### config.mk
export PLATFORM = asap7
export DESIGN_NAME = multicycle_control_fsm
export DESIGN_NICKNAME = d
export VERILOG_FILES = /design/src/rtl/multicycle_control_fsm.sv
export SDC_FILE = /design/constraint.sdc
export NUM_CORES = 1
export LEC_CHECK = 0
export ABC_AREA = 1
export BUFFER_PORTS_ARGS = -buffer_cell BUFx2_ASAP7_75t_R
export CELL_PAD_IN_SITES_DETAIL_PLACEMENT = 1
export CELL_PAD_IN_SITES_GLOBAL_PLACEMENT = 1
export CORE_MARGIN = 2
export CORE_UTILIZATION = 40
export CORNER = BC
export DETAILED_ROUTE_END_ITERATION = 8
export GPL_TIMING_DRIVEN = 0
export PLACE_DENSITY_LB_ADDON = 0.1
export SLEW_MARGIN = 25
export SYNTH_ARGS = -nofsm -noshare
export SYNTH_HDL_FRONTEND = slang
export SYNTH_SLANG_ARGS = --single-unit
export TNS_END_PERCENT = 100
### constraint.sdc
# times in ps, capacitances in fF
create_clock -name CLK -period 210 [get_ports CLK]
set_input_delay 0 -clock CLK [delete_from_list [all_inputs] [get_ports CLK]]
set_output_delay 0 -clock CLK [all_outputs]
set_load 0.5 [all_outputs]
### src/rtl/multicycle_control_fsm.sv
// Multi-cycle sequencing controller for the 16-bit datapath: fetch/decode/execute/memory/
// writeback control strobes, retired-instruction counter and sticky halt/illegal status.
module multicycle_control_fsm #(
    parameter int unsigned CNT_W = 16
) (
    input  logic             CLK,
    input  logic             Reset_n,
    input  logic [6:0]       Opcode,
    input  logic             ALU_Zero,
    input  logic             Mem_Ready,
    output logic             IR_Write,
    output logic             PC_Write,
    output logic             PC_Write_Cond,
    output logic             IorD,
    output logic             Mem_Read,
    output logic             Mem_Write,
    output logic             ALUSrcA,
    output logic [1:0]       ALUSrcB,
    output logic [1:0]       ALUOp,
    output logic [1:0]       PCSource,
    output logic             RegWrite,
    output logic             MemtoReg,
    output logic [CNT_W-1:0] Retired,
    output logic             Halted,
    output logic             Illegal
);

    typedef enum logic [3:0] {
        StFetch,
        StDecode,
        StExecR,
        StExecI,
        StAluWb,
        StMemAddr,
        StMemRd,
        StLoadWb,
        StMemWr,
        StBranch,
        StJump,
        StHalt
    } state_e;

    typedef enum logic [2:0] {
        ClsRType  = 3'b000,
        ClsIType  = 3'b001,
        ClsLoad   = 3'b010,
        ClsStore  = 3'b011,
        ClsBranch = 3'b100,
        ClsJump   = 3'b101,
        ClsIllegl = 3'b110,
        ClsHalt   = 3'b111
    } class_e;

    state_e           state_q, state_d;
    logic             is_store_q, is_store_d;
    logic [CNT_W-1:0] retired_q, retired_d;
    logic             halted_q, halted_d;
    logic             illegal_q, illegal_d;
    class_e           op_class;

    // Only the class field steers the sequence; the low bits belong to the datapath.
    logic unused_opcode_low;
    assign unused_opcode_low = ^Opcode[3:0];

    assign op_class = class_e'(Opcode[6:4]);

    always_ff @(posedge CLK or negedge Reset_n) begin
        if (!Reset_n) begin
            state_q    <= StFetch;
            is_store_q <= 1'b0;
            retired_q  <= '0;
            halted_q   <= 1'b0;
            illegal_q  <= 1'b0;
        end else begin
            state_q    <= state_d;
            is_store_q <= is_store_d;
            retired_q  <= retired_d;
            halted_q   <= halted_d;
            illegal_q  <= illegal_d;
        end
    end

    // Next state and control strobes.
    always_comb begin
        state_d       = state_q;
        is_store_d    = is_store_q;
        halted_d      = halted_q;
        illegal_d     = illegal_q;
        IR_Write      = 1'b0;
        PC_Write      = 1'b0;
        PC_Write_Cond = 1'b0;
        IorD          = 1'b0;
        Mem_Read      = 1'b0;
        Mem_Write     = 1'b0;
        ALUSrcA       = 1'b0;
        ALUSrcB       = 2'b00;
        ALUOp         = 2'b00;
        PCSource      = 2'b00;
        RegWrite      = 1'b0;
        MemtoReg      = 1'b0;

        unique case (state_q)
            StFetch: begin
                Mem_Read = 1'b1;
                ALUSrcB  = 2'b01;
                IR_Write = Mem_Ready;
                PC_Write = Mem_Ready;
                if (Mem_Ready) begin
                    state_d = StDecode;
                end
            end
            StDecode: begin
                ALUSrcB    = 2'b10;
                // Opcode is only guaranteed stable here, so keep what MEM_ADDR needs.
                is_store_d = Opcode[4];
                unique case (op_class)
                    ClsRType:          state_d = StExecR;
                    ClsIType:          state_d = StExecI;
                    ClsLoad, ClsStore: state_d = StMemAddr;
                    ClsBranch:         state_d = StBranch;
                    ClsJump:           state_d = StJump;
                    ClsIllegl: begin
                        state_d   = StHalt;
                        halted_d  = 1'b1;
                        illegal_d = 1'b1;
                    end
                    ClsHalt: begin
                        state_d  = StHalt;
                        halted_d = 1'b1;
                    end
                    default:           state_d = StHalt;
                endcase
            end
            StExecR: begin
                ALUSrcA = 1'b1;
                ALUSrcB = 2'b00;
                ALUOp   = 2'b10;
                state_d = StAluWb;
            end
            StExecI: begin
                ALUSrcA = 1'b1;
                ALUSrcB = 2'b10;
                state_d = StAluWb;
            end
            StAluWb: begin
                RegWrite = 1'b1;
                state_d  = StFetch;
            end
            StMemAddr: begin
                ALUSrcA = 1'b1;
                ALUSrcB = 2'b10;
                state_d = is_store_q ? StMemWr : StMemRd;
            end
            StMemRd: begin
                Mem_Read = 1'b1;
                IorD     = 1'b1;
                if (Mem_Ready) begin
                    state_d = StLoadWb;
                end
            end
            StLoadWb: begin
                RegWrite = 1'b1;
                MemtoReg = 1'b1;
                state_d  = StFetch;
            end
            StMemWr: begin
                Mem_Write = 1'b1;
                IorD      = 1'b1;
                if (Mem_Ready) begin
                    state_d = StFetch;
                end
            end
            StBranch: begin
                ALUSrcA       = 1'b1;
                ALUOp         = 2'b01;
                PCSource      = 2'b01;
                PC_Write_Cond = 1'b1;
                PC_Write      = ALU_Zero;
                state_d       = StFetch;
            end
            StJump: begin
                PCSource = 2'b10;
                PC_Write = 1'b1;
                state_d  = StFetch;
            end
            StHalt: begin
                state_d = StHalt;
            end
            default: begin
                state_d = StFetch;
            end
        endcase
    end

    // An instruction retires when the sequence returns to FETCH from any other step.
    always_comb begin
        retired_d = retired_q;
        if (state_q != StFetch && state_d == StFetch) begin
            retired_d = retired_q + CNT_W'(1);
        end
    end

    assign Retired = retired_q;
    assign Halted  = halted_q;
    assign Illegal = illegal_q;

endmodule

# Word-level counts from Yosys, hierarchy flattened
# Cells that the tools add are included.
[classes] n_reduce_logical=15 muxes=18 add_sub_neg=1 n_eq_ne=18
[op_table] op="one-hot mux 4 bit (7 select lines)" count=1
[op_table] op="one-hot mux 4 bit (6 select lines)" count=1
[op_table] op="adder 16 x 1 -> 16 bit (second input constant)" count=1
[op_table] op="== test 4 x 3 -> 1 bit (second input constant)" count=4
[op_table] op="== test 4 bit (second input constant)" count=4
[op_table] op="two-way mux 4 bit" count=4
[op_table] op="== test 3 bit (second input constant)" count=4
[op_table] op="one-hot mux 2 bit (2 select lines)" count=3
[op_table] op="OR reduction 2 bit" count=6
[op_table] op="== test 4 x 2 -> 1 bit (second input constant)" count=2
[op_table] op="logical NOT 4 bit" count=2
[op_table] op="two-way mux 1 bit" count=8
[op_table] op="== test 3 x 2 -> 1 bit (second input constant)" count=2
[op_table] op="== test 4 x 1 -> 1 bit (second input constant)" count=1
[op_table] op="AND reduction 2 bit" count=2
[op_table] op="nonzero test 4 bit" count=1
[op_table] op="OR reduction 4 bit" count=1
[op_table] op="== test 3 x 1 -> 1 bit (second input constant)" count=1
[op_table] op="logical NOT 3 bit" count=1
[op_table] op="one-hot mux 1 bit (3 select lines)" count=1
[op_table] op="OR reduction 3 bit" count=1
[op_table] op="logical AND 1 bit" count=1
[word_totals] output_inout_bits=33 elab_cells=57 reg_bits=23 inputBits=11

# Longest topological paths before layout
# Gate-level depths: netlist of run 1.
[depth] word_depth=6 mapped_depth=11 mapped_depth_nobuf=9

# Worst setup path after synthesis of run 1
# Ideal clock, no wire load.
[synth_path] path_kind="reg2reg" startpoint="reg state_q[0]" endpoint="reg retired_q[7], in the netlist Retired[7]" arrival_time_ps=200.8 stages_incl_launch_ff=11 n_path_buf=1 required_time_ps=194.9 setup_ps=15.1 slack_ps=-5.9 path_cell_list="DFFASRHQNx1 -> INVx4 -> NAND2x2 -> NOR2x2 -> INVx1 -> OAI21x1 -> NOR2x1 -> NAND2x2 -> BUFx12f -> OAI21x1 -> OAI21x1"
[synth_between] elab_chain_cells=5 word_cells_on_any_way=16 cone_classes="7 x eq/ne; 4 x mux; 5 x reduce/logical"
[synth_rtl] item="start: declaration" line="54" source="state_e state_q, state_d;"
[synth_rtl] item="start signal: assignment" line="69" source="state_q <= StFetch;"
[synth_rtl] item="start signal: assignment" line="75" source="state_q <= state_d;"
[synth_rtl] item="== test 4 x 2 -> 1 bit" line="102" source="unique case (state_q)"
[synth_rtl] item="OR reduction 2 bit (no source line)"
[synth_rtl] item="one-hot mux 4 bit (7 select lines)" line="102"
[synth_rtl] item="logical NOT 4 bit" line="198" source="if (state_q != StFetch && state_d == StFetch) begin"
[synth_rtl] item="logical AND 1 bit *" line="198"
[synth_rtl] item="end signal: assignment" line="77" source="retired_q <= retired_d;"
[synth_rtl] item="end: declaration" line="56" source="logic [CNT_W-1:0] retired_q, retired_d;"
# Mark *: on every way between the ends. The rest lies on a longest branch, timed or not.
# A chain may end at the register's enable or synchronous reset.

# Final worst setup path of run 1
[layout_path] startpoint="reg state_q[0]" endpoint="reg retired_q[9], in the netlist Retired[9]"
# Same word-level chain as after synthesis.

==> reports/metrics.json, run 1 <==
{
  "clk_network_pwr_share_pct": 5.6,
  "core_um2": 63.85,
  "setup_viol": 1,
  "cts_max_path_buffers": 2,
  "setup.worst_path.start": "state_q[0]$_DFF_PN0_",
  "critical_path_required_ps": 235,
  "postRouteAntennaNets": 0,
  "die-width_um": 12.23,
  "design.final.nets": 323,
  "timing.final.crit_period_ps": 210.9,
  "place.port_buffers": 39,
  "worst-setup-path-type": "flop to flop",
  "yosys_warnings": 1,
  "detailedPlacementHpwl_um": 439.1,
  "final.period_utilization_pct": 100.4,
  "ys_dominant_reg_cell": "DFFASRHQNx1",
  "power_leakage_nw": 22.82,
  "gp_congestion": 0.5567,
  "combined_area_of_all_synthesized_cells_um2": 27.08,
  "placement_rows": 29,
  "endpoints_failing_hold": 0,
  "top_level_ports": 44,
  "detail_route.vias_per_cell": 5.485,
  "power_per_cell_area_mw_per_mm2": 37770,
  "post_synth_main_area_contributors": "DFFASRHQNx1, OAI21x1, NOR2x1",
  "synth.distinct_cells": 26,
  "netSwitchingFraction_pct": 47.57,
  "synth-async-reset-ratio_pct": 100.0,
  "grt.total_usage_pct": 5.104,
  "p_seq_share_pct": 15.5,
  "drive_gt1_share_pct": 47.27,
  "initial_core_util_pct": 42.41,
  "grt_pass1_vias": 2038,
  "worst_setup_path_start_kind": "flop",
  "total_power_mw": 1.435,
  "combPwrFrac_pct": 78.9,
  "synth.largest_area_cell": "DFFASRHQNx1",
  "worstHoldPathType": "input port to async pin",
  "timing.reg2reg.worst_path_depth": 11,
  "power_switching_mw": 0.6827,
  "clock_sinks": 23,
  "globalRouteOverflowTotal": 0,
  "finalCoreUtilization_pct": 59.51,
  "timing.max_cap.violations": 0,
  "synth.yosys.seq_area_share_pct": 32.20,
  "finalHoldWorstSlack_ps": 0.6181,
  "insertion_delay_ps": 38,
  "clock_tree_from_tritoncts": "built",
  "layout-area-overhead-vs-synth_pct": 40.33,
  "timing.fmax_ghz": 4.742,
  "root_buffer": "BUFx2",
  "post_synth_inst_count": 198,
  "max-slew-margin-rel_pct": 75.45,
  "r2r_end": "Retired[9]$_DFFE_PN0P_",
  "peakVddDrop_mv": 7.703,
  "synth.ff_latch_count": 23,
  "netlist.area_leader.share_pct": 32.20,
  "placedCellCount": 317,
  "transition_time_at_the_pin_with_the_least_slew_margin_ps": 78.56,
  "avgRoutedWirePerCell_um": 1.683,
  "number_of_remaining_drc_errors": 0,
  "grt_pass1_wl_um": 1012,
  "timing.critical_path.fanout_max": 4,
  "final-instance-count-excl-fill": 369,
  "unrepaired_setup_endpoints_after_global_routing": "true",
  "outcome": "complete, but fails checks",
  "die_y_um": 12.23,
  "setup_ws_ps": -0.8968,
  "cts_made_buffers": 3,
  "synth.cells.most_frequent": "OAI21x1, INVx1, NOR2x1, DFFASRHQNx1, NAND2x1",
  "synth.most_common_cell": "OAI21x1",
  "worst_setup_path_end_kind": "flop",
  "rrSetupSlack_ps": -0.9,
  "intPower_mw": 0.7523,
  "drt-initial-drc-count": 28,
  "post_synth.cell_area_avg_um2": 0.1367,
  "vias": 2024,
  "count_of_antenna_diodes_in_the_layout": 0,
  "report.final.slew_viol_count": 0,
  "floorplan.die_area_um2": 149.5,
  "htreeDepth": 1,
  "first_pass_iters": 2,
  "failing_checks": "negative setup slack",
  "clock_transition_at_the_registers_of_the_reported_paths_ps": 31,
  "route.final.wire_length_um": 621,
  "worst_r2r_startpoint": "state_q[0]$_DFF_PN0_",
  "final.setup_skew_ps": 3.576,
  "grt_max_degree": 24,
  "critical_path_arrival_ps": 236
}
==> routing by layer <==
metal | GRT usage (%) | share of wire [%] | routed length [um]
M2 | 11.46 | 40 | 248
M3 | 10.33 | 50 | 312
M4 | 1.514 | 6.3 | 39
M5 | 1.363 | 3.4 | 21
M6 | 0 | 0 | 0
M7 | 0 | 0 | 0
==> layout by cell type, fill, tap and decap left out, drive strengths merged <==
cell / n
OAI21: 32
AOI211: 1
DFFASRHQN: 23
NAND2: 26
AO21: 8
OR2: 1
AND3: 3
AOI21: 2
XOR2: 14
INV: 33
TIEHI: 23
BUF: 96
NOR2: 30
XNOR2: 1
NAND3: 6
AND2: 6
AO221: 2
NOR3: 4
==> timing repair <==
item | 4_1_cts | 5_1_grt
hold buffers | 11 | 0
cloned | 3 | 0
hold endpoints to repair | 30 | 0
setup buffers | 23 | 12
pin swaps | 8 | 12
endpoints found under the setup margin | 17 | 19
gates resized for setup | 9 | 8
==> final cells by class <==
class | instances | area [um2]
inverter | 32 | 1.575
fill | 491 | 25.85
multi-input combinational | 136 | 16.43
tap | 58 | 1.691
tie | 23 | 1.006
clock inverter | 1 | 0.08748
sequential | 23 | 8.719
clock buffer | 3 | 0.2187
timing repair buffer | 88 | 7.684
buffer | 5 | 0.5832
==> cell families (layout without fill, tap and decap cells) <==
family	Yosys count	after routing	share of synthesized area [%]
AO/OA/AOI/OAI	45	45	18.96
XOR/XNOR	15	15	8.885
buffers and inverters	38	129	8.778
flip-flops	23	23	32.20
other	1	23	0.1616
AND/OR/NAND/NOR	76	76	31.02
==> worst max path at each step <==
| stage | slack [ps] | to | cells past startpoint |
|---|---|---|---|
| finish | -0.9 | Retired[9]$_DFFE_PN0P_ | 11 |
| global route | -10 | Retired[9]$_DFFE_PN0P_ | 11 |
| CTS | 0.02 | Retired[2]$_DFFE_PN0P_ | 11 |
| detailed placement | -20 | Retired[5]$_DFFE_PN0P_ | 10 |
| global placement | -19 | Retired[13]$_DFFE_PN0P_ | 10 |
| floorplan | -3 | Retired[7]$_DFFE_PN0P_ | 10 |
==> sequential cells by signal (all words and copies together), names as in the netlist <==
name / cells
Retired: 16
state_q: 4
Halted: 1
Illegal: 1
is_store_q: 1
==> power by group through the flow <==
stage,Combinational (mW),Sequential [mW],Clock (mW)
6_report,1.13,0.223,0.0801
5_1_grt,1.19,0.226,0.0875
4_1_cts,1.07,0.223,0.0825
3_5_place_dp,0.811,0.245,0
3_3_place_gp,0.807,0.244,0
2_1_floorplan,0.665,0.240,0
==> critical path: stages, from the launching register on <==
cell,delay (ps)
DFFASRHQNx1,58
BUFx3,20
NAND2x1,13
NOR2x1,15
NAND2x1,9
NAND2x1,11
NOR2x1,12
NAND2x2,15
BUFx3,17
BUFx3,13
OAI21x1,8
OAI21x1,7
==> through the flow <==
| step | setup slack (ps) | TNS (ps) | instance area [um2] |
|---|---|---|---|
| 2_1_floorplan | -2.789 | -26.07 | 28.05 |
| 3_3_place_gp | -19.28 | -204.6 | 32.59 |
| 3_5_place_dp | -19.82 | -215.1 | 32.59 |
| 4_1_cts | 0.01696 | 0 | 36.58 |
| 5_1_grt | -10.23 | -118.4 | 38.00 |
| 6_report | -0.8968 | -0.8968 | 38.00 |
No activity file was read; power rests on OpenSTA's default activity.
==> inputs of run 2 (changes only) <==
--- a/config.mk
+++ b/config.mk
@@ -10,11 +10,14 @@
 export CELL_PAD_IN_SITES_DETAIL_PLACEMENT = 1
 export CELL_PAD_IN_SITES_GLOBAL_PLACEMENT = 1
 export CORE_MARGIN = 2
-export CORE_UTILIZATION = 40
+export CORE_UTILIZATION = 41
 export CORNER = BC
+export CTS_BUF_LIST = BUFx4_ASAP7_75t_R
 export DETAILED_ROUTE_END_ITERATION = 8
 export GPL_TIMING_DRIVEN = 0
+export MAX_ROUTING_LAYER = M5
 export PLACE_DENSITY_LB_ADDON = 0.1
+export SKIP_CTS_REPAIR_TIMING = 1
 export SLEW_MARGIN = 25
 export SYNTH_ARGS = -nofsm -noshare
 export SYNTH_HDL_FRONTEND = slang
==> run 2 against run 1 <==
  * The flow still finishes with violations (negative setup slack)
  * Critical path depth decreased by 3
  * Die area down 1.6%
  * Cell count is 2.4% lower
  * Combinational power down 5%
  * Clock-buffer cell count unchanged
  * Power is 3.0% lower
  * Worst hold slack gained 0.25 ps
  * Design area fell by 2.6%
  * Clock power up 13%
  * Sequential power grew 4%
  * Fmax decreased by 2.8%
  * Largest cell class unchanged
==> reports/metrics.json, run 2 (synthesized netlist as in run 1, its figures left out) <==
{
  "outcome": "complete, but fails checks",
  "failing_checks": "negative setup slack",
  "clock_transition_at_the_registers_of_the_reported_paths": {"value": 19, "unit": "ps", "change": "-13 ps"},
  "drt-initial-drc-count": {"value": 23, "change": "-18%"},
  "ff_latch_area": {"value": 8.719, "unit": "um2", "change": "unchanged"},
  "dp_slack": {"value": -20.37, "unit": "ps", "change": "-0.5515 ps"},
  "timing.max_cap.violations": {"value": 0, "change": "unchanged"},
  "final.period_utilization": {"value": 103.3, "unit": "%", "change": "+2.9 points"},
  "report.final.slew_viol_count": {"value": 0, "change": "unchanged"},
  "avgRoutedWirePerCell": {"value": 1.700, "unit": "um", "change": "+1.0%"},
  "transition_time_at_the_pin_with_the_least_slew_margin": {"value": 82.73, "unit": "ps", "change": "+4.170 ps"},
  "worst_r2r_startpoint": "state_q[3]$_DFF_PN0_",
  "setup_ws": {"value": -6.900, "unit": "ps", "change": "-6.003 ps"},
  "floorplan.die_area": {"value": 147.0, "unit": "um2", "change": "-1.6%"},
  "critical_path_arrival": {"value": 254, "unit": "ps", "change": "+18 ps"},
  "core": {"value": 63.00, "unit": "um2", "change": "-1.3%"},
  "design.final.nets": {"value": 314, "change": "-2.8%"},
  "area_of_the_multi_input_gates": {"value": 16.42, "unit": "um2", "change": "about the same"},
  "setup.worst_path.start": "state_q[3]$_DFF_PN0_",
  "wl_m2": {"value": 244, "unit": "um", "change": "-1.6%"},
  "endpoints_failing_hold": {"value": 0, "change": "unchanged"},
  "first_pass_iters": {"value": 2, "change": "unchanged"},
  "clock_tree_from_tritoncts": "built",
  "netSwitchingFraction": {"value": 47.82, "unit": "%", "change": "+0.25 points"},
  "m3WireLength": {"value": 294, "unit": "um", "change": "-5.8%"},
  "layout.cells.most_common": "BUFx2",
  "insertion_delay": {"value": 41, "unit": "ps", "change": "+3 ps"},
  "power_switching": {"value": 0.6659, "unit": "mW", "change": "-2.5%"},
  "detail_route.vias_per_cell": {"value": 5.628, "change": "+2.6%"},
  "globalRouteOverflowTotal": {"value": 0, "change": "unchanged"},
  "combPwrFrac": {"value": 76.8, "unit": "%", "change": "-2.1 points"},
  "count_of_antenna_diodes_in_the_layout": {"value": 0, "change": "unchanged"},
  "grt_pass1_wl": {"value": 889, "unit": "um", "change": "-12%"},
  "worstHoldPathType": "input port to async pin",
  "intPower": {"value": 0.7266, "unit": "mW", "change": "-3.4%"},
  "m4WireLength": {"value": 40, "unit": "um", "change": "+2.6%"},
  "postRouteAntennaNets": {"value": 0, "change": "unchanged"},
  "worst-setup-path-type": "flop to flop",
  "drive_gt1_share": {"value": 46.03, "unit": "%", "change": "-1.2 points"},
  "clock_sinks": {"value": 23, "change": "unchanged"},
  "timing.critical_path.fanout_max": {"value": 10, "change": "+6"},
  "commonest_non_fill_non_tap_cells_in_the_layout": "BUFx2, OAI21x1, INVx1",
  "root_buffer": "BUFx4",
  "worst_setup_path_end_kind": "flop",
  "gp_congestion": {"value": 0.5778, "change": "+3.8%"},
  "nFillCells": {"value": 522, "change": "+6.3%"},
  "die-width": {"value": 12.13, "unit": "um", "change": "-0.83%"},
  "placedCellCount": {"value": 317, "change": "unchanged"},
  "clk_network_pwr_share": {"value": 6.5, "unit": "%", "change": "+0.9 points"},
  "vias": {"value": 2026, "change": "+0.099%"},
  "initial_core_util": {"value": 42.98, "unit": "%", "change": "+0.57 points"},
  "top_level_ports": {"value": 44, "change": "unchanged"},
  "timing.fmax": {"value": 4.610, "unit": "GHz", "change": "-2.8%"},
  "critical_path_required": {"value": 247, "unit": "ps", "change": "+12 ps"},
  "die_y": {"value": 12.13, "unit": "um", "change": "-0.83%"},
  "worst_setup_path_start_kind": "flop",
  "finish.instance_area": {"value": 37.00, "unit": "um2", "change": "-2.6%"},
  "p_seq_share": {"value": 16.7, "unit": "%", "change": "+1.2 points"},
  "power_per_cell_area": {"value": 37630, "unit": "mW/mm2", "change": "-0.36%"},
  "place.port_buffers": {"value": 39, "change": "unchanged"},
  "timing.final.crit_period": {"value": 216.9, "unit": "ps", "change": "+6.003 ps"},
  "max-slew-margin-rel": {"value": 74.15, "unit": "%", "change": "-1.3 points"},
  "layout-area-overhead-vs-synth_pct": 36.67,
  "number_of_remaining_drc_errors": {"value": 0, "change": "unchanged"},
  "final.setup_skew": {"value": 2.297, "unit": "ps", "change": "-1.280 ps"},
  "unrepaired_setup_endpoints_after_global_routing": "true",
  "grt_max_degree": {"value": 24, "change": "unchanged"},
  "cts_max_path_buffers": {"value": 2, "change": "unchanged"},
  "placement_rows": {"value": 29, "change": "unchanged"},
  "cts_made_buffers": {"value": 3, "change": "unchanged"},
  "dpl_cell_area": {"value": 32.59, "unit": "um2", "change": "unchanged"},
  "route.final.wire_length": {"value": 612, "unit": "um", "change": "-1.4%"},
  "number_of_flip_flops_in_the_largest_register": {"value": 16, "change": "unchanged"},
  "htreeDepth": {"value": 1, "change": "unchanged"},
  "setup_viol": {"value": 16, "change": "+15"},
  "detailedPlacementHpwl": {"value": 433.6, "unit": "um", "change": "-1.3%"},
  "peakVddDrop": {"value": 11.64, "unit": "mV", "change": "+51%"},
  "grt.total_usage": {"value": 5.886, "unit": "%", "change": "+0.78 points"},
  "final-instance-count-excl-fill": {"value": 360, "change": "-2.4%"},
  "grt_pass1_vias": {"value": 1821, "change": "-11%"},
  "power_leakage": {"value": 21.40, "unit": "nW", "change": "-6.2%"}
}
-- run 2: cell count changes in the layout (fill, tap and decap cells not counted), sizes merged --
cell and delta:
BUF -9
-- run 2: through the flow --
step	util [%]	total power [mW]	hold WS, ps	TNS [ps]
2_1_floorplan	-	0.9054	-16.90	-26.07
3_3_place_gp	51.72	1.050	15.23	-203.8
3_5_place_dp	51.72	1.057	14.75	-224.9
4_1_cts	52.30	1.146	-29.36	-253.8
5_1_grt	58.74	1.452	3.401	-175.7
6_report	58.74	1.393	0.8699	-70.04
-- run 2: power by group through the flow --
| stage | Combinational (mW) | Sequential (mW) | Clock [mW] |
|---|---|---|---|
| detailed placement | 0.812 | 0.245 | 0 |
| global placement | 0.806 | 0.244 | 0 |
| global route | 1.12 | 0.236 | 0.0974 |
| CTS | 0.813 | 0.241 | 0.0922 |
| finish | 1.07 | 0.232 | 0.0905 |
| floorplan | 0.665 | 0.240 | 0 |
-- run 2: layout make-up --
type | count | share of cell area [%]
multi-input combinational | 136 | 44.37
sequential | 23 | 23.56
timing repair buffer | 78 | 17.26
tap | 58 | 4.571
inverter | 32 | 4.255
tie | 23 | 2.719
buffer | 6 | 2.285
clock buffer | 3 | 0.8274
clock inverter | 1 | 0.1576
-- run 2: worst paths after layout --
path	cells past startpoint	end	slack, ps
min	4	state_q[0]$_DFF_PN0_	0.9
min reg2reg	2	Illegal$_DFFE_PN0P_	46
max in group asynchronous	4	state_q[3]$_DFF_PN0_	188
min in group CLK	5	Illegal$_DFFE_PN0P_	2
max reg2reg	8	Retired[1]$_DFFE_PN0P_	-7
max	8	Retired[1]$_DFFE_PN0P_	-7
-- run 2: worst max-delay path: stages, from the launching register on --
cell,delay [ps]
DFFASRHQNx1,66
NAND2x2,22
NOR2x2,20
NAND3x2,20
BUFx3,18
NAND3x2,14
BUFx6f,22
OAI21x1,15
OAI21x1,9
-- run 2: metal layers --
metal / part of all wire [%] / GRT usage, % / vias to the layer above
M1: - / - / 799
M2: 40 / 10.00 / 1130
M3: 48 / 8.596 / 68
M4: 6.5 / 1.895 / 29
M5: 5.2 / 1.589 / 0
M6: 0 / - / 0
M7: 0 / - / -
==> inputs of run 3 (changes only) <==
--- a/config.mk
+++ b/config.mk
@@ -10,7 +10,7 @@
 export CELL_PAD_IN_SITES_DETAIL_PLACEMENT = 1
 export CELL_PAD_IN_SITES_GLOBAL_PLACEMENT = 1
 export CORE_MARGIN = 2
-export CORE_UTILIZATION = 41
+export CORE_UTILIZATION = 45
 export CORNER = BC
 export CTS_BUF_LIST = BUFx4_ASAP7_75t_R
 export DETAILED_ROUTE_END_ITERATION = 8
==> constraint.sdc (replaced) <==
# times in ps, capacitances in fF
create_clock -name CLK -period 230 [get_ports CLK]
set_input_delay 0 -clock CLK [delete_from_list [all_inputs] [get_ports CLK]]
set_output_delay 0 -clock CLK [all_outputs]
set_load 0.5 [all_outputs]
==> run 3 against run 2 <==
  * Non-clock buffer count down 19
  * Flip-flop and latch count unchanged
  * Fmax down 2.6%
  * Clock-buffer cell count unchanged
  * Utilization up 0.75 points
  * Critical path depth up 1
  * Power down 21%
  * Global-route usage up 0.39 points
  * Worst setup slack better by 14 ps
  * Routed wire length down 10%
  * The run ends with negative hold slack unresolved
  * Die area down 6.0%
  * Largest power group unchanged
==> reports/metrics.json, run 3 (synthesized netlist as in run 1, its figures left out) <==
{
  "layout-area-overhead-vs-synth_pct": 27.36,
  "hold-path-cell-count": 5,
  "detailedPlacementHpwl": {"value": 433.2, "unit": "um", "change": "about the same"},
  "grt.total_usage": {"value": 6.281, "unit": "%", "change": "+0.39 points"},
  "netSwitchingFraction": {"value": 50.72, "unit": "%", "change": "+2.9 points"},
  "first_pass_iters": {"value": 2, "change": "unchanged"},
  "worst_setup_path_end_kind": "flop",
  "detail_route.vias_per_cell": {"value": 5.637, "change": "+0.17%"},
  "route.final.wire_length": {"value": 549, "unit": "um", "change": "-10%"},
  "die_y": {"value": 11.76, "unit": "um", "change": "-3.1%"},
  "grt_max_degree": {"value": 24, "change": "unchanged"},
  "intPower": {"value": 0.5389, "unit": "mW", "change": "-26%"},
  "vias": {"value": 1911, "change": "-5.7%"},
  "path_cells": "INVx4 -> NAND2x2 -> NOR3x1 -> NOR2x2 -> NAND2x2 -> NOR2x2 -> NAND2x2 -> BUFx6f -> OAI21x1",
  "core": {"value": 57.97, "unit": "um2", "change": "-8.0%"},
  "nFillCells": {"value": 456, "change": "-13%"},
  "worst_r2r_startpoint": "state_q[2]$_DFF_PN0_",
  "htreeDepth": {"value": 1, "change": "unchanged"},
  "endpoints_failing_hold": {"value": 1, "change": "+1"},
  "design.final.nets": {"value": 295, "change": "-6.1%"},
  "clock_sinks": {"value": 23, "change": "unchanged"},
  "floorplan.die_area": {"value": 138.2, "unit": "um2", "change": "-6.0%"},
  "cts_max_path_buffers": {"value": 2, "change": "unchanged"},
  "unrepaired_setup_endpoints_after_global_routing": "false",
  "p_seq_share": {"value": 19.1, "unit": "%", "change": "+2.4 points"},
  "worstHoldPathType": "input port to flop",
  "place.port_buffers": {"value": 39, "change": "unchanged"},
  "number_of_remaining_drc_errors": {"value": 0, "change": "unchanged"},
  "finish.instance_area": {"value": 34.48, "unit": "um2", "change": "-6.8%"},
  "power_switching": {"value": 0.5547, "unit": "mW", "change": "-17%"},
  "transition_time_at_the_pin_with_the_least_slew_margin": {"value": 82.22, "unit": "ps", "change": "-0.5085 ps"},
  "commonest_non_fill_non_tap_cells_in_the_layout": "BUFx2, OAI21x1, INVx1",
  "finalHoldWorstSlack": {"value": -0.08033, "unit": "ps", "change": "-0.9502 ps"},
  "final.setup_skew": {"value": 2.284, "unit": "ps", "change": "-0.01268 ps"},
  "critical-path-top-cell-by-count": "NAND2x2",
  "avgRoutedWirePerCell": {"value": 1.619, "unit": "um", "change": "-4.7%"},
  "grt_pass1_vias": {"value": 1847, "change": "+1.4%"},
  "die-width": {"value": 11.76, "unit": "um", "change": "-3.1%"},
  "postRouteAntennaNets": {"value": 0, "change": "unchanged"},
  "timing.fmax": {"value": 4.493, "unit": "GHz", "change": "-2.6%"},
  "placement_rows": {"value": 28, "change": "-3.4%"},
  "clk_network_pwr_share": {"value": 7.9, "unit": "%", "change": "+1.4 points"},
  "clock_tree_from_tritoncts": "built",
  "report.final.slew_viol_count": {"value": 0, "change": "unchanged"},
  "critPathBufInv": {"value": 2, "change": "unchanged"},
  "timing.final.crit_period": {"value": 222.6, "unit": "ps", "change": "+5.690 ps"},
  "timing.critical_path.fanout_max": {"value": 10, "change": "unchanged"},
  "final.period_utilization": {"value": 96.78, "unit": "%", "change": "-6.5 points"},
  "drive_gt1_share": {"value": 38.87, "unit": "%", "change": "-7.2 points"},
  "insertion_delay": {"value": 41, "unit": "ps", "change": "about the same"},
  "count_of_antenna_diodes_in_the_layout": {"value": 0, "change": "unchanged"},
  "max-slew-margin-rel": {"value": 74.31, "unit": "%", "change": "+0.16 points"},
  "grt_pass1_wl": {"value": 866, "unit": "um", "change": "-2.6%"},
  "timing.reg2reg.worst_path_depth": {"value": 9, "change": "+1"},
  "gp_congestion": {"value": 0.5776, "change": "about the same"},
  "slowest_delay": {"value": 67, "unit": "ps", "change": "about the same"},
  "rrSetupSlack": {"value": 7, "unit": "ps", "change": "+14 ps"},
  "clock_transition_at_the_registers_of_the_reported_paths": {"value": 21, "unit": "ps", "change": "+2 ps"},
  "timing.max_cap.violations": {"value": 0, "change": "unchanged"},
  "min-delay-start": "Opcode[5]",
  "drt-initial-drc-count": {"value": 7, "change": "-70%"},
  "power_per_cell_area": {"value": 31720, "unit": "mW/mm2", "change": "-16%"},
  "r2r_end": "Retired[12]$_DFFE_PN0P_",
  "cp_slowest_cell": "DFFASRHQNx1",
  "root_buffer": "BUFx4",
  "timing.critical_path.max_delay_family": "simple AND/OR/NAND/NOR gates",
  "worst-setup-path-type": "flop to flop",
  "total_power": {"value": 1.094, "unit": "mW", "change": "-21%"},
  "layout.cells.most_common": "BUFx2",
  "worst_setup_path_start_kind": "flop",
  "failing_checks": "negative hold slack",
  "worstHoldEndpoint": "state_q[1]$_DFF_PN0_",
  "top_level_ports": {"value": 44, "change": "unchanged"},
  "globalRouteOverflowTotal": {"value": 0, "change": "unchanged"},
  "outcome": "complete, but fails checks",
  "setup_viol": {"value": 0, "change": "-16"},
  "cts_made_buffers": {"value": 3, "change": "unchanged"},
  "combPwrFrac": {"value": 72.9, "unit": "%", "change": "-3.9 points"},
  "number_of_flip_flops_in_the_largest_register": {"value": 16, "change": "unchanged"},
  "dpl_cell_area": {"value": 32.51, "unit": "um2", "change": "-0.22%"},
  "critical_path_arrival": {"value": 251, "unit": "ps", "change": "-3 ps"},
  "power_leakage": {"value": 19.08, "unit": "nW", "change": "-11%"},
  "critical_path_required": {"value": 259, "unit": "ps", "change": "+11 ps"},
  "peakVddDrop": {"value": 7.991, "unit": "mV", "change": "-31%"},
  "initial_core_util": {"value": 46.71, "unit": "%", "change": "+3.7 points"}
}
[run 3: stage by stage]
stage / std cells / worst slack, ps / util (%) / setup TNS (ps)
6_report: 339 / 7.410 / 59.48 / 0
5_1_grt: 339 / 1.009 / 59.48 / 0
4_1_cts: 319 / -4.559 / 56.77 / -39.72
3_5_place_dp: 315 / -2.590 / 56.09 / -19.19
3_3_place_gp: 315 / -1.494 / 56.09 / -10.03
2_1_floorplan: 220 / 14.11 / - / 0
[run 3: area by class of cell]
type / instances / area [um2] / share of cell area (%)
Sequential cell: 23 / 8.719 / 25.29
Clock buffer: 3 / 0.3062 / 0.8879
Tap cell: 56 / 1.633 / 4.736
Tie cell: 23 / 1.006 / 2.918
Multi-Input combinational cell: 136 / 15.94 / 46.22
Buffer: 6 / 0.8456 / 2.452
Inverter: 32 / 1.531 / 4.440
Clock inverter: 1 / 0.08748 / 0.2537
Timing Repair Buffer: 59 / 4.418 / 12.81
[run 3: layer usage]
layer	vias up	track usage [%]	routed length [um]
M5	0	1.701	30
M7	-	-	0
M2	1049	10.88	223
M3	70	9.137	259
M4	30	1.830	35
M1	762	-	-
M6	0	-	0
[run 3: power by group through the flow]
stage / registers (mW) / logic, mW / clock network (mW)
detailed placement: 0.224 / 0.737 / 0
global placement: 0.223 / 0.733 / 0
CTS: 0.220 / 0.738 / 0.0882
finish: 0.209 / 0.798 / 0.0869
global route: 0.212 / 0.839 / 0.0926
floorplan: 0.219 / 0.606 / 0
[run 3: worst max-delay path by stage]
stage,endpoint,cells after the start,slack (ps),from
2_1_floorplan,Retired[7]$_DFFE_PN0P_,10,14,state_q[0]$_DFF_PN0_
3_3_place_gp,Retired[13]$_DFFE_PN0P_,10,-1,state_q[0]$_DFF_PN0_
3_5_place_dp,Retired[7]$_DFFE_PN0P_,10,-3,state_q[0]$_DFF_PN0_
4_1_cts,Retired[13]$_DFFE_PN0P_,10,-5,state_q[0]$_DFF_PN0_
5_1_grt,Retired[7]$_DFFE_PN0P_,9,1,state_q[2]$_DFF_PN0_
6_report,Retired[12]$_DFFE_PN0P_,9,7,state_q[2]$_DFF_PN0_
[run 3: tightest hold or removal path, delay by kind of cell]
family | cells | cell delay (ps)
buf+inv | 2 | 23
compound gates | 2 | 22
simple gates | 1 | 7
